### src/rtl/serial_frame_decoder.sv
// serial_frame_decoder
// Recovers data bits from a continuous stream of 3-slot frames
// (start '1', data 'd', stop '0'), acquires frame lock, assembles
// LSB-first words and presents them on a valid/ready output register.
// Optional feature macro: SERIAL_FRAME_DECODER_ERR_CNT_EN enables the
// saturating framing-error counter; otherwise err_count is tied to 0.
//
// state  | meaning
// S_HUNT | waiting for a start slot ('1')
// S_DATA | current slot is the data bit
// S_STOP | current slot must be '0'; '1' is a framing error

module serial_frame_decoder #(
   parameter int WORD_W      = 8,
   parameter int LOCK_FRAMES = 2
) (
   input  logic              CLK,
   input  logic              CLR_N,
   input  logic              din,
   output logic [WORD_W-1:0] data_out,
   output logic              out_valid,
   input  logic              out_ready,
   output logic              locked,
   output logic              frame_err,
   output logic              overflow,
   output logic [7:0]        err_count
);

   localparam int BW = (WORD_W > 1) ? $clog2(WORD_W) : 1;

   typedef enum logic [1:0] {S_HUNT, S_DATA, S_STOP} state_t;

   state_t            state_q, state_d;
   logic              d_bit_q, d_bit_d;
   logic [2:0]        good_cnt_q, good_cnt_d;
   logic              locked_q, locked_d;
   logic [BW-1:0]     bit_cnt_q, bit_cnt_d;
   logic [WORD_W-1:0] shreg_q, shreg_d;
   logic [WORD_W-1:0] data_out_q, data_out_d;
   logic              out_valid_q, out_valid_d;
   logic              frame_err_q, frame_err_d;
   logic              overflow_q, overflow_d;
   logic              word_done;
   logic [WORD_W-1:0] new_word;

   // Next-state: frame FSM, lock acquisition, word assembly, output handshake
   always_comb begin
      state_d     = state_q;
      d_bit_d     = d_bit_q;
      good_cnt_d  = good_cnt_q;
      locked_d    = locked_q;
      bit_cnt_d   = bit_cnt_q;
      shreg_d     = shreg_q;
      data_out_d  = data_out_q;
      out_valid_d = out_valid_q;
      frame_err_d = 1'b0;
      overflow_d  = overflow_q;
      word_done   = 1'b0;
      new_word    = shreg_q | (WORD_W'(d_bit_q) << bit_cnt_q);

      case (state_q)
         S_HUNT: begin
            if (din) state_d = S_DATA;
         end
         S_DATA: begin
            d_bit_d = din;
            state_d = S_STOP;
         end
         S_STOP: begin
            state_d = S_HUNT;
            if (din) begin
               frame_err_d = 1'b1;
               locked_d    = 1'b0;
               good_cnt_d  = '0;
               bit_cnt_d   = '0;
               shreg_d     = '0;
            end else if (!locked_q) begin
               // lock-acquisition frames carry data that is discarded
               if (good_cnt_q + 3'd1 >= 3'(LOCK_FRAMES)) begin
                  good_cnt_d = 3'(LOCK_FRAMES);
                  locked_d   = 1'b1;
               end else begin
                  good_cnt_d = good_cnt_q + 3'd1;
               end
            end else if (bit_cnt_q == BW'(WORD_W - 1)) begin
               word_done = 1'b1;
               bit_cnt_d = '0;
               shreg_d   = '0;
            end else begin
               shreg_d   = new_word;
               bit_cnt_d = bit_cnt_q + 1'b1;
            end
         end
         default: state_d = S_HUNT;
      endcase

      // a pending word is consumed on the same edge a new one may load
      if (word_done) begin
         if (!out_valid_q || out_ready) begin
            data_out_d  = new_word;
            out_valid_d = 1'b1;
         end else begin
            overflow_d = 1'b1;
         end
      end else if (out_valid_q && out_ready) begin
         out_valid_d = 1'b0;
      end
   end

   // State and datapath registers with synchronous active-low clear
   always_ff @(posedge CLK) begin
      if (!CLR_N) begin
         state_q     <= S_HUNT;
         d_bit_q     <= 1'b0;
         good_cnt_q  <= '0;
         locked_q    <= 1'b0;
         bit_cnt_q   <= '0;
         shreg_q     <= '0;
         data_out_q  <= '0;
         out_valid_q <= 1'b0;
         frame_err_q <= 1'b0;
         overflow_q  <= 1'b0;
      end else begin
         state_q     <= state_d;
         d_bit_q     <= d_bit_d;
         good_cnt_q  <= good_cnt_d;
         locked_q    <= locked_d;
         bit_cnt_q   <= bit_cnt_d;
         shreg_q     <= shreg_d;
         data_out_q  <= data_out_d;
         out_valid_q <= out_valid_d;
         frame_err_q <= frame_err_d;
         overflow_q  <= overflow_d;
      end
   end

`ifdef SERIAL_FRAME_DECODER_ERR_CNT_EN
   logic [7:0] err_cnt_q, err_cnt_d;

   // Saturating count of framing errors, updated with the frame_err pulse
   always_comb begin
      err_cnt_d = err_cnt_q;
      if (frame_err_d && (err_cnt_q != 8'hFF)) err_cnt_d = err_cnt_q + 8'd1;
   end

   // Error counter register
   always_ff @(posedge CLK) begin
      if (!CLR_N) err_cnt_q <= '0;
      else        err_cnt_q <= err_cnt_d;
   end

   assign err_count = err_cnt_q;
`else
   assign err_count = '0;
`endif

   assign data_out  = data_out_q;
   assign out_valid = out_valid_q;
   assign locked    = locked_q;
   assign frame_err = frame_err_q;
   assign overflow  = overflow_q;

endmodule

### config.mk
export PLATFORM = ihp-sg13g2
export DESIGN_NAME = serial_frame_decoder
export DESIGN_NICKNAME = d
export VERILOG_FILES = /design/src/rtl/serial_frame_decoder.sv
export SDC_FILE = /design/constraint.sdc
export NUM_CORES = 1
export LEC_CHECK = 0
export BUFFER_PORTS_ARGS = -buffer_cell sg13g2_buf_2
export CAP_MARGIN = 15
export CORE_MARGIN = 30
export CORE_UTILIZATION = 50
export DETAILED_ROUTE_END_ITERATION = 6
export GPL_ROUTABILITY_DRIVEN = 0
export MAX_ROUTING_LAYER = Metal4
export PLACE_DENSITY = 0.77
export SYNTH_ARGS = -nofsm -noshare
export SYNTH_HDL_FRONTEND = slang
export SYNTH_SLANG_ARGS = --single-unit
export TNS_END_PERCENT = 30
### constraint.sdc
create_clock -name CLK -period 0.9 [get_ports CLK]
set_clock_uncertainty 0.05 [all_clocks]
set_input_delay 0.18 -clock CLK [delete_from_list [all_inputs] [get_ports CLK]]
set_output_delay 0.18 -clock CLK [all_outputs]
set_load 0.01 [all_outputs]
==> results of run 1 <==
-- cells in the final DEF (no fill, tap or decap) --
| cell type | count |
|---|---|
| nor2b_1 | 3 |
| dfrbpq_2 | 2 |
| nor2_1 | 19 |
| and4_1 | 1 |
| nor3_1 | 7 |
| nor3_2 | 4 |
| or4_1 | 1 |
| buf_4 | 5 |
| buf_1 | 28 |
| nor2_2 | 6 |
| mux2_1 | 1 |
| nor4_2 | 3 |
| nand2b_2 | 3 |
| and2_1 | 2 |
| tiehi | 28 |
| nand3_1 | 7 |
| buf_8 | 4 |
| nand2_1 | 3 |
| a21oi_2 | 2 |
| buf_2 | 27 |
| nand2b_1 | 5 |
| a221oi_1 | 1 |
| dfrbpq_1 | 26 |
| nand2_2 | 2 |
| and3_1 | 2 |
| a21oi_1 | 14 |
| nor2b_2 | 3 |
| nor4_1 | 3 |
| tielo | 8 |
| o21ai_1 | 10 |
| inv_1 | 10 |
-- worst register-to-register path: cells and delay by family (launching register included) --
family	cells	stage delay (ns)
simple gates	2	0.22
compound gates	2	0.26
buf+inv	2	0.22
flops	1	0.19
-- power groups by stage --
stage	registers (mW)	logic (mW)	clock network, mW
after global routing	1.69	0.120	0.579
after CTS	1.69	0.0921	0.530
final	1.69	0.107	0.513
after global placement	1.71	0.0857	0
after detailed placement	1.71	0.0875	0
after floorplan	1.71	0.0623	0
-- cell type report --
class                      count  area [um^2]  area share (%)
multi-input combinational    102         1043           31.15
inverter                      10        54.43           1.625
clock buffer                   8        94.35           2.817
timing repair buffer          56        520.7           15.55
tie                           36        261.3           7.801
sequential                    28         1375           41.06
-- registers in the layout, indices dropped and copies added (netlist names) --
signal and cells:
out_valid 1, state_q 2, bit_cnt_q 3, locked 1
good_cnt_q 2, data_out 8, overflow 1, frame_err 1
shreg_q 8, d_bit_q 1
-- metal layers --
| metal | vias up | track usage (%) | share of wire (%) |
|---|---|---|---|
| Metal5 | - | - | 0 |
| Metal3 | 58 | 6.623 | 41 |
| Metal2 | 553 | 10.12 | 52 |
| Metal1 | 673 | - | - |
| Metal4 | 0 | 0.1311 | 6.5 |
-- timing repair --
action,CTS,global route
setup endpoints to repair,24,24
hold buffers,0,0
gates resized for setup,16,20
pin swaps,15,8
setup buffers,3,5
-- worst min-delay path by stage --
stage | startpoint | to | cells past startpoint
2_1_floorplan | shreg_q[7] | shreg_q[7] | 2
3_3_place_gp | shreg_q[7] | shreg_q[7] | 2
3_5_place_dp | shreg_q[7] | shreg_q[7] | 2
4_1_cts | CLR_N | shreg_q[6] | 3
5_1_grt | CLR_N | shreg_q[6] | 3
6_report | CLR_N | shreg_q[6] | 3
-- logic make-up (layout without fill, tap and decap cells) --
logic type      count (synthesis)  after routing  share of synthesized area, %
other cells                     2             36                        0.5806
mux                             1              1                        0.7257
compound gates                 27             27                         10.01
simple gates                   74             74                         26.49
flops                          28             28                         54.86
buf+inv                        25             74                         7.329
==> out/qor.txt, run 1 <==
Buffers & Inverters on Critical Path -> 2
Comb power frac -> 4.6%
Largest cells by area after synthesis -> dfrbpq_1 (55%), nor2_1 (7.3%), a21oi_1 (5.8%)
Top-count cell post-synth -> dfrbpq_1
MaxCap Viol Count -> 0
Crit. End Element -> flip-flop
GRT Total Usage -> 5.712%
Final min period -> 1.056 ns
Clock tree sinks -> 28
Post-DP HPWL -> 3.965 mm
Dpl cells -> 226
Placed inst area -> 3034 um^2
Yosys reg bits -> 28
Switching Share -> 14.76%
Final Util -> 70.24%
Max Root-Sink Buffers -> 2
Htree depth -> 2
Setup crit end -> shreg_q[5]
Metal3 WL -> 2.143 mm
Worst EP required -> 0.93 ns
First-pass DRT Iterations -> 4
Max Fclk -> 946.9 MHz
Filler cells -> 234
Post-Place Worst Slack -> -0.2268 ns
Synthesized cell area -> 2500 um^2
Drt total wl -> 5.181 mm
WL/cell -> 21.59 um
Core Rows -> 18
Pins over their fanout limit -> 0
Initial core utilization -> 52.44%
Post-Synthesis Cells -> 157
Root Buffer -> buf_4
Most used cell, CP -> buf_2
VDD IR max -> 4.038 mV
Slew @ Worst Pin -> 0.2013 ns
Yosys warning count -> 1
Grt ovf -> 0
Clock Latency Late Sink -> 0.20 ns
Num CTS Buffers -> 5
RSZ-0062 raised after global routing -> true
Post-synth top area cell -> dfrbpq_1
Via Count -> 1284
I/O Pins -> 24
Max Slew Vio Count -> 0
Largest net degree at the start of global routing -> 9
Clock transition at path regs -> 0.05 ns
Port bufs -> 15
Core area -> 4768 um^2
CP Launch Type -> flip-flop
CTS tree -> built
PwrDens -> 689.8 nW/um^2
Worst-path maximum fanout -> 6
R2R cell count -> 6
Period Utilization, post-route -> 117.3%
Fraction of layout cells with a size suffix above 1 -> 25.42%
FF-to-FF setup slack -> -0.16 ns
NumNets Final -> 243
Vias in the first global route -> 1304
Failing checks -> setup timing
Distinct cells, synth -> 24
DRT iter0 DRCs -> 148
Pwr Total -> 2.310 mW
Die area -> 17090 um^2
Die height -> 130.7 um
Antenna violations before repair -> 0
Ys flop type -> dfrbpq_1
Relative slew slack -> 91.97%
First-pass GRT wire length -> 7.963 mm
Hold slack -> 0.1500 ns
Critical Path AT -> 1.08 ns
Critical-path top delay cell -> dfrbpq_1
Leakage -> 104.3 nW
Switching Power -> 0.3411 mW
Final setup fails -> 21
Remaining antenna violation count -> 0
Clock power share -> 22.2%
Worst Setup SP -> bit_cnt_q[1]
Fin cells -> 240
Final setup margin -> -0.1560 ns
CP Depth -> 6
CP Class -> flip-flop to flip-flop
Metal2 wire length -> 2.701 mm
Avg Cell Area, Syn -> 15.93 um^2
Internal power -> 1.969 mW
Metal4 WL -> 336 um
Most frequent cells after synthesis -> dfrbpq_1 (28), nor2_1 (25), a21oi_1 (16)
Cell chain of the critical path -> buf_2, buf_2, nand2b_1, o21ai_1, nand3_1, a21oi_1
Finished Cell Area -> 3349 um^2
Post-synth top area share -> 54.86%
Share of power burned in registers -> 73.1%
Outcome -> complete, but fails checks
Area Growth Syn to Fin -> 33.96%
Hold Path Class -> input port to flip-flop
R2R Path End -> shreg_q[5]
Setup TNS -> -1.998 ns
Die width -> 130.7 um
Antenna diodes -> 0
Drt drc -> 0
Via/cell ratio -> 5.350
Top delay family on crit path -> compound AO/OA/AOI/OAI gates
Worst path max stage delay -> 0.19 ns
Count of final hold-check violations -> 0
TAP cells -> 0
Worst R2R Start -> bit_cnt_q[1]
Register area share after synthesis -> 54.86%
(Power assumes the default switching activity.)
==> inputs of run 2 (changes only) <==
Settings changed: PLACE_DENSITY 0.77 to unset, PLACE_DENSITY_LB_ADDON set to 0.12.
==> out/qor.txt, run 2 (synthesis gave the netlist of run 1 again) <==
FF-to-FF setup slack -> -0.11 ns
Failing checks -> setup timing
Crit. End Element -> flip-flop
Dpl cells -> 227
Fin cells -> 244
NumNets Final -> 247
Most frequent cells in the layout -> buf_1 (34), tiehi (28), dfrbpq_1 (26)
Final min period -> 1.012 ns
Final setup margin -> -0.1122 ns
Core area -> 4768 um^2
TAP cells -> 0
Fraction of layout cells with a size suffix above 1 -> 24.18%
Hold path depth -> 3
Worst Hold Path EP -> shreg_q[3]
Post-DP HPWL -> 3.862 mm
Pins over their fanout limit -> 0
Root Buffer -> buf_4
Clock tree sinks -> 28
Antenna diodes -> 0
RSZ-0062 raised after global routing -> true
Die height -> 130.7 um
DRT iter0 DRCs -> 100
First-pass DRT Iterations -> 4
Area Growth Syn to Fin -> 34.83%
I/O Pins -> 24
Via/cell ratio -> 5.299
Final Util -> 70.70%
Worst R2R Start -> bit_cnt_q[2]
First-pass GRT wire length -> 8.006 mm
Core Rows -> 18
Die area -> 17090 um^2
Most used cell, CP -> buf_2
CTS tree -> built
MaxCap Viol Count -> 0
Top delay family on crit path -> buffers and inverters
Hold-fix buffers, CTS -> 0
Metal4 WL -> 100 um
PwrDens -> 685.2 nW/um^2
Worst EP required -> 0.93 ns
Num CTS Buffers -> 5
Antenna violations before repair -> 0
WL/cell -> 20.96 um
Critical-path top delay cell -> dfrbpq_2
Leakage -> 102.5 nW
Final setup fails -> 24
CP Class -> flip-flop to flip-flop
Vias in the first global route -> 1305
Port bufs -> 15
Buffers & Inverters on Critical Path -> 2
Clock transition at path regs -> 0.06 ns
VDD IR max -> 5.202 mV
Metal3 WL -> 2.322 mm
Post-Place Worst Slack -> -0.1855 ns
Max Slew Vio Count -> 0
R2R Path End -> shreg_q[1]
Cell chain of the critical path -> nand3_1, buf_2, and2_1, o21ai_1, buf_2, a21oi_1
Drt drc -> 0
Worst-path maximum fanout -> 5
Largest net degree at the start of global routing -> 9
Remaining antenna violation count -> 0
Grt ovf -> 0
Relative slew slack -> 91.57%
Outcome -> complete, but fails checks
Most common cell after layout, fill and taps aside -> buf_1
Worst hold path startpoint -> CLR_N
Critical Path AT -> 1.04 ns
Setup TNS -> -1.717 ns
Die width -> 130.7 um
Metal2 wire length -> 2.691 mm
Via Count -> 1293
Max Fclk -> 988.0 MHz
Drt total wl -> 5.115 mm
Htree depth -> 2
Count of final hold-check violations -> 0
Period Utilization, post-route -> 112.5%
Worst path max stage delay -> 0.20 ns
Clock Latency Late Sink -> 0.20 ns
Max Root-Sink Buffers -> 2
Slew @ Worst Pin -> 0.2113 ns
Initial core utilization -> 52.44%
R2R cell count -> 6
Hold Path Class -> input port to flip-flop
CP Launch Type -> flip-flop
GRT Total Usage -> 5.728%
Filler cells -> 234
## run 2: cell count changes in the layout (fill, tap and decap cells not counted), moves of 2 or more
cell,delta
buf_2,-3
nor3_2,+3
buf_4,+2
nor3_1,-3
buf_1,+6
## run 2: worst reg2reg max path: stages, from the launching register on
cell and delay, ns:
dfrbpq_2 0.20, nand3_1 0.15, buf_2 0.13, and2_1 0.09
o21ai_1 0.11, buf_2 0.13, a21oi_1 0.04
## run 2: layer usage
metal | share of wire [%] | track usage [%] | vias to the layer above
Metal5 | 0 | - | -
Metal4 | 2.0 | 0 | 0
Metal3 | 45 | 6.603 | 20
Metal2 | 53 | 10.33 | 596
Metal1 | - | - | 677
## run 2: worst max-delay path by stage
stage	from	slack, ns	cells after the start	to
global placement	state_q[1]	-0.14	5	shreg_q[1]
global route	bit_cnt_q[1]	-0.17	6	shreg_q[1]
detailed placement	state_q[0]	-0.19	5	shreg_q[1]
floorplan	bit_cnt_q[2]	-0.07	6	data_out[1]
CTS	bit_cnt_q[2]	-0.1	6	shreg_q[1]
finish	bit_cnt_q[2]	-0.11	6	shreg_q[1]
## run 2: timing repair
action,4_1_cts,5_1_grt
resized for setup,20,10
pin swaps,10,7
endpoints found under the setup margin,24,24
setup buffers,10,0
## run 2: cell type report
| class | count | area (um^2) | share of cell area (%) |
|---|---|---|---|
| flip-flops and latches | 28 | 1375 | 40.80 |
| multi-input cells | 102 | 1043 | 30.95 |
| repair buffers | 60 | 542.5 | 16.09 |
| tie cells | 36 | 261.3 | 7.750 |
| clock buffers | 8 | 94.35 | 2.799 |
| inverters | 10 | 54.43 | 1.615 |
## run 2: per-stage QoR
step	total power [mW]	area (um^2)	hold WS (ns)
after floorplan	1.777	2749	0.2013
after global placement	1.804	3063	0.2149
after detailed placement	1.806	3063	0.2188
after CTS	2.311	3320	0.1275
after global routing	2.381	3371	0.1431
final	2.310	3371	0.1333
## run 2: power by group
part / internal, mW / switching (mW)
Sequential: 1.69 / 0.00435
Combinational: 0.0389 / 0.0686
Clock: 0.243 / 0.270
Total: 1.97 / 0.342
==> inputs of run 3 (changes only) <==
Settings changed: CORE_UTILIZATION 50 to 55.
Clock period 0.9 ns to 1.2 ns, I/O delays scaled along.
==> out/qor.txt, run 3 (synthesis gave the netlist of run 1 again) <==
Post-DP HPWL -> 3.602 mm
Buffers & Inverters on Critical Path -> 1
Most common cell after layout, fill and taps aside -> tiehi
Die width -> 127.4 um
CP Launch Type -> flip-flop
Top delay family on crit path -> simple AND/OR/NAND/NOR gates
Core area -> 4287 um^2
Hold-fix buffers, CTS -> 0
Relative slew slack -> 89.35%
Core Rows -> 17
Critical-path top delay cell -> or4_1
Clock Latency Late Sink -> 0.22 ns
Initial core utilization -> 58.32%
Clock tree sinks -> 28
CP Class -> flip-flop to flip-flop
Setup TNS -> 0 ns
Htree depth -> 2
TAP cells -> 0
Final setup margin -> 0.07486 ns
Num CTS Buffers -> 5
Dpl cells -> 203
Antenna diodes -> 0
GRT Total Usage -> 5.412%
DRT iter0 DRCs -> 59
Post-Place Worst Slack -> 0.02378 ns
Vias in the first global route -> 1202
Root Buffer -> buf_2
Leakage -> 94.48 nW
Worst-path maximum fanout -> 5
Via/cell ratio -> 5.426
Antenna violations before repair -> 0
Most frequent cells in the layout -> tiehi (28), dfrbpq_1 (27), nor2_1 (24)
RSZ-0062 raised after global routing -> false
VDD IR max -> 5.060 mV
Clock transition at path regs -> 0.08 ns
Gr busiest metal -> Metal2
Crit. End Element -> flip-flop
Outcome -> completed
CTS tree -> built
I/O Pins -> 24
Fin cells -> 209
Cell chain of the critical path -> nand2b_1, or4_1, buf_1, nand3_1, o21ai_1
Via Count -> 1134
Port bufs -> 15
Metal3 Resource Use GR -> 6.702%
Largest net degree at the start of global routing -> 9
Hold Path Class -> input port to flip-flop
Max Root-Sink Buffers -> 2
Final min period -> 1.125 ns
Worst EP required -> 1.25 ns
Die area -> 16240 um^2
First-pass DRT Iterations -> 4
Max Slew Vio Count -> 0
Pins over their fanout limit -> 0
WL/cell -> 21.52 um
PwrDens -> 544.8 nW/um^2
Max Fclk -> 888.8 MHz
GR Util Metal2 -> 9.161%
Area Growth Syn to Fin -> 16.40%
Fraction of layout cells with a size suffix above 1 -> 13.40%
Global Route Metal4 Usage -> 0%
Critical Path AT -> 1.17 ns
NumNets Final -> 215
Drt drc -> 0
Die height -> 127.4 um
Slew @ Worst Pin -> 0.2671 ns
Grt ovf -> 0
MaxCap Viol Count -> 0
Final setup fails -> 0
Period Utilization, post-route -> 93.76%
First-pass GRT wire length -> 6.962 mm
Count of final hold-check violations -> 0
Drt total wl -> 4.497 mm
Worst path max stage delay -> 0.31 ns
Remaining antenna violation count -> 0
[run 3: changes by cell type in the layout (fill, tap and decap cells not counted), sizes merged]
cell  delta
buf     -35
[run 3: worst register-to-register path: cells and delay by family (launching register included)]
kind	cells	stage delay, ns
compound gates	1	0.06
buf+inv	1	0.13
flops	1	0.24
simple gates	3	0.53
[run 3: metrics by stage]
step           util [%]  total power [mW]  hold slack [ns]  cell area (um^2)
3_3_place_gp      66.36             1.341           0.2227              2845
4_1_cts           67.41             1.589           0.1882              2890
6_report          67.88             1.586           0.1945              2910
5_1_grt           67.88             1.628           0.1804              2910
2_1_floorplan         -             1.333           0.2013              2747
3_5_place_dp      66.36             1.342           0.2258              2845
[run 3: power breakdown]
part	total (mW)	internal, mW	switching [mW]
registers	1.26	1.26	0.00465
clock network	0.265	0.0840	0.181
logic	0.0608	0.0189	0.0419
[run 3: repair_timing]
action / in CTS / in global routing
setup buffers: 0 / 1
setup endpoints to repair: 0 / 19
endpoints found under the hold margin: 0 / 0
resized for setup: 0 / 3
[run 3: path summary, 6_finish.rpt]
check	cells past startpoint	slack [ns]	startpoint	endpoint
max	5	0.07	locked	data_out[6]
min	3	0.19	out_ready	out_valid
max reg2reg	5	0.07	locked	data_out[6]
min reg2reg	2	0.24	shreg_q[7]	shreg_q[7]
[run 3: final cells by class]
class                           instances  area (um^2)
Sequential cell                        28         1374
Clock buffer                            5        45.36
Fill cell                             224         1377
Multi-Input combinational cell        102        939.9
Inverter                               10        54.43
Tie cell                               36        261.3
Timing Repair Buffer                   28        235.9
[run 3: metal layers]
metal   part of all wire, %  routed length, um
Metal3                   48               2149
Metal4                  1.4                 61
Metal2                   51               2286
Metal5                    0                  0
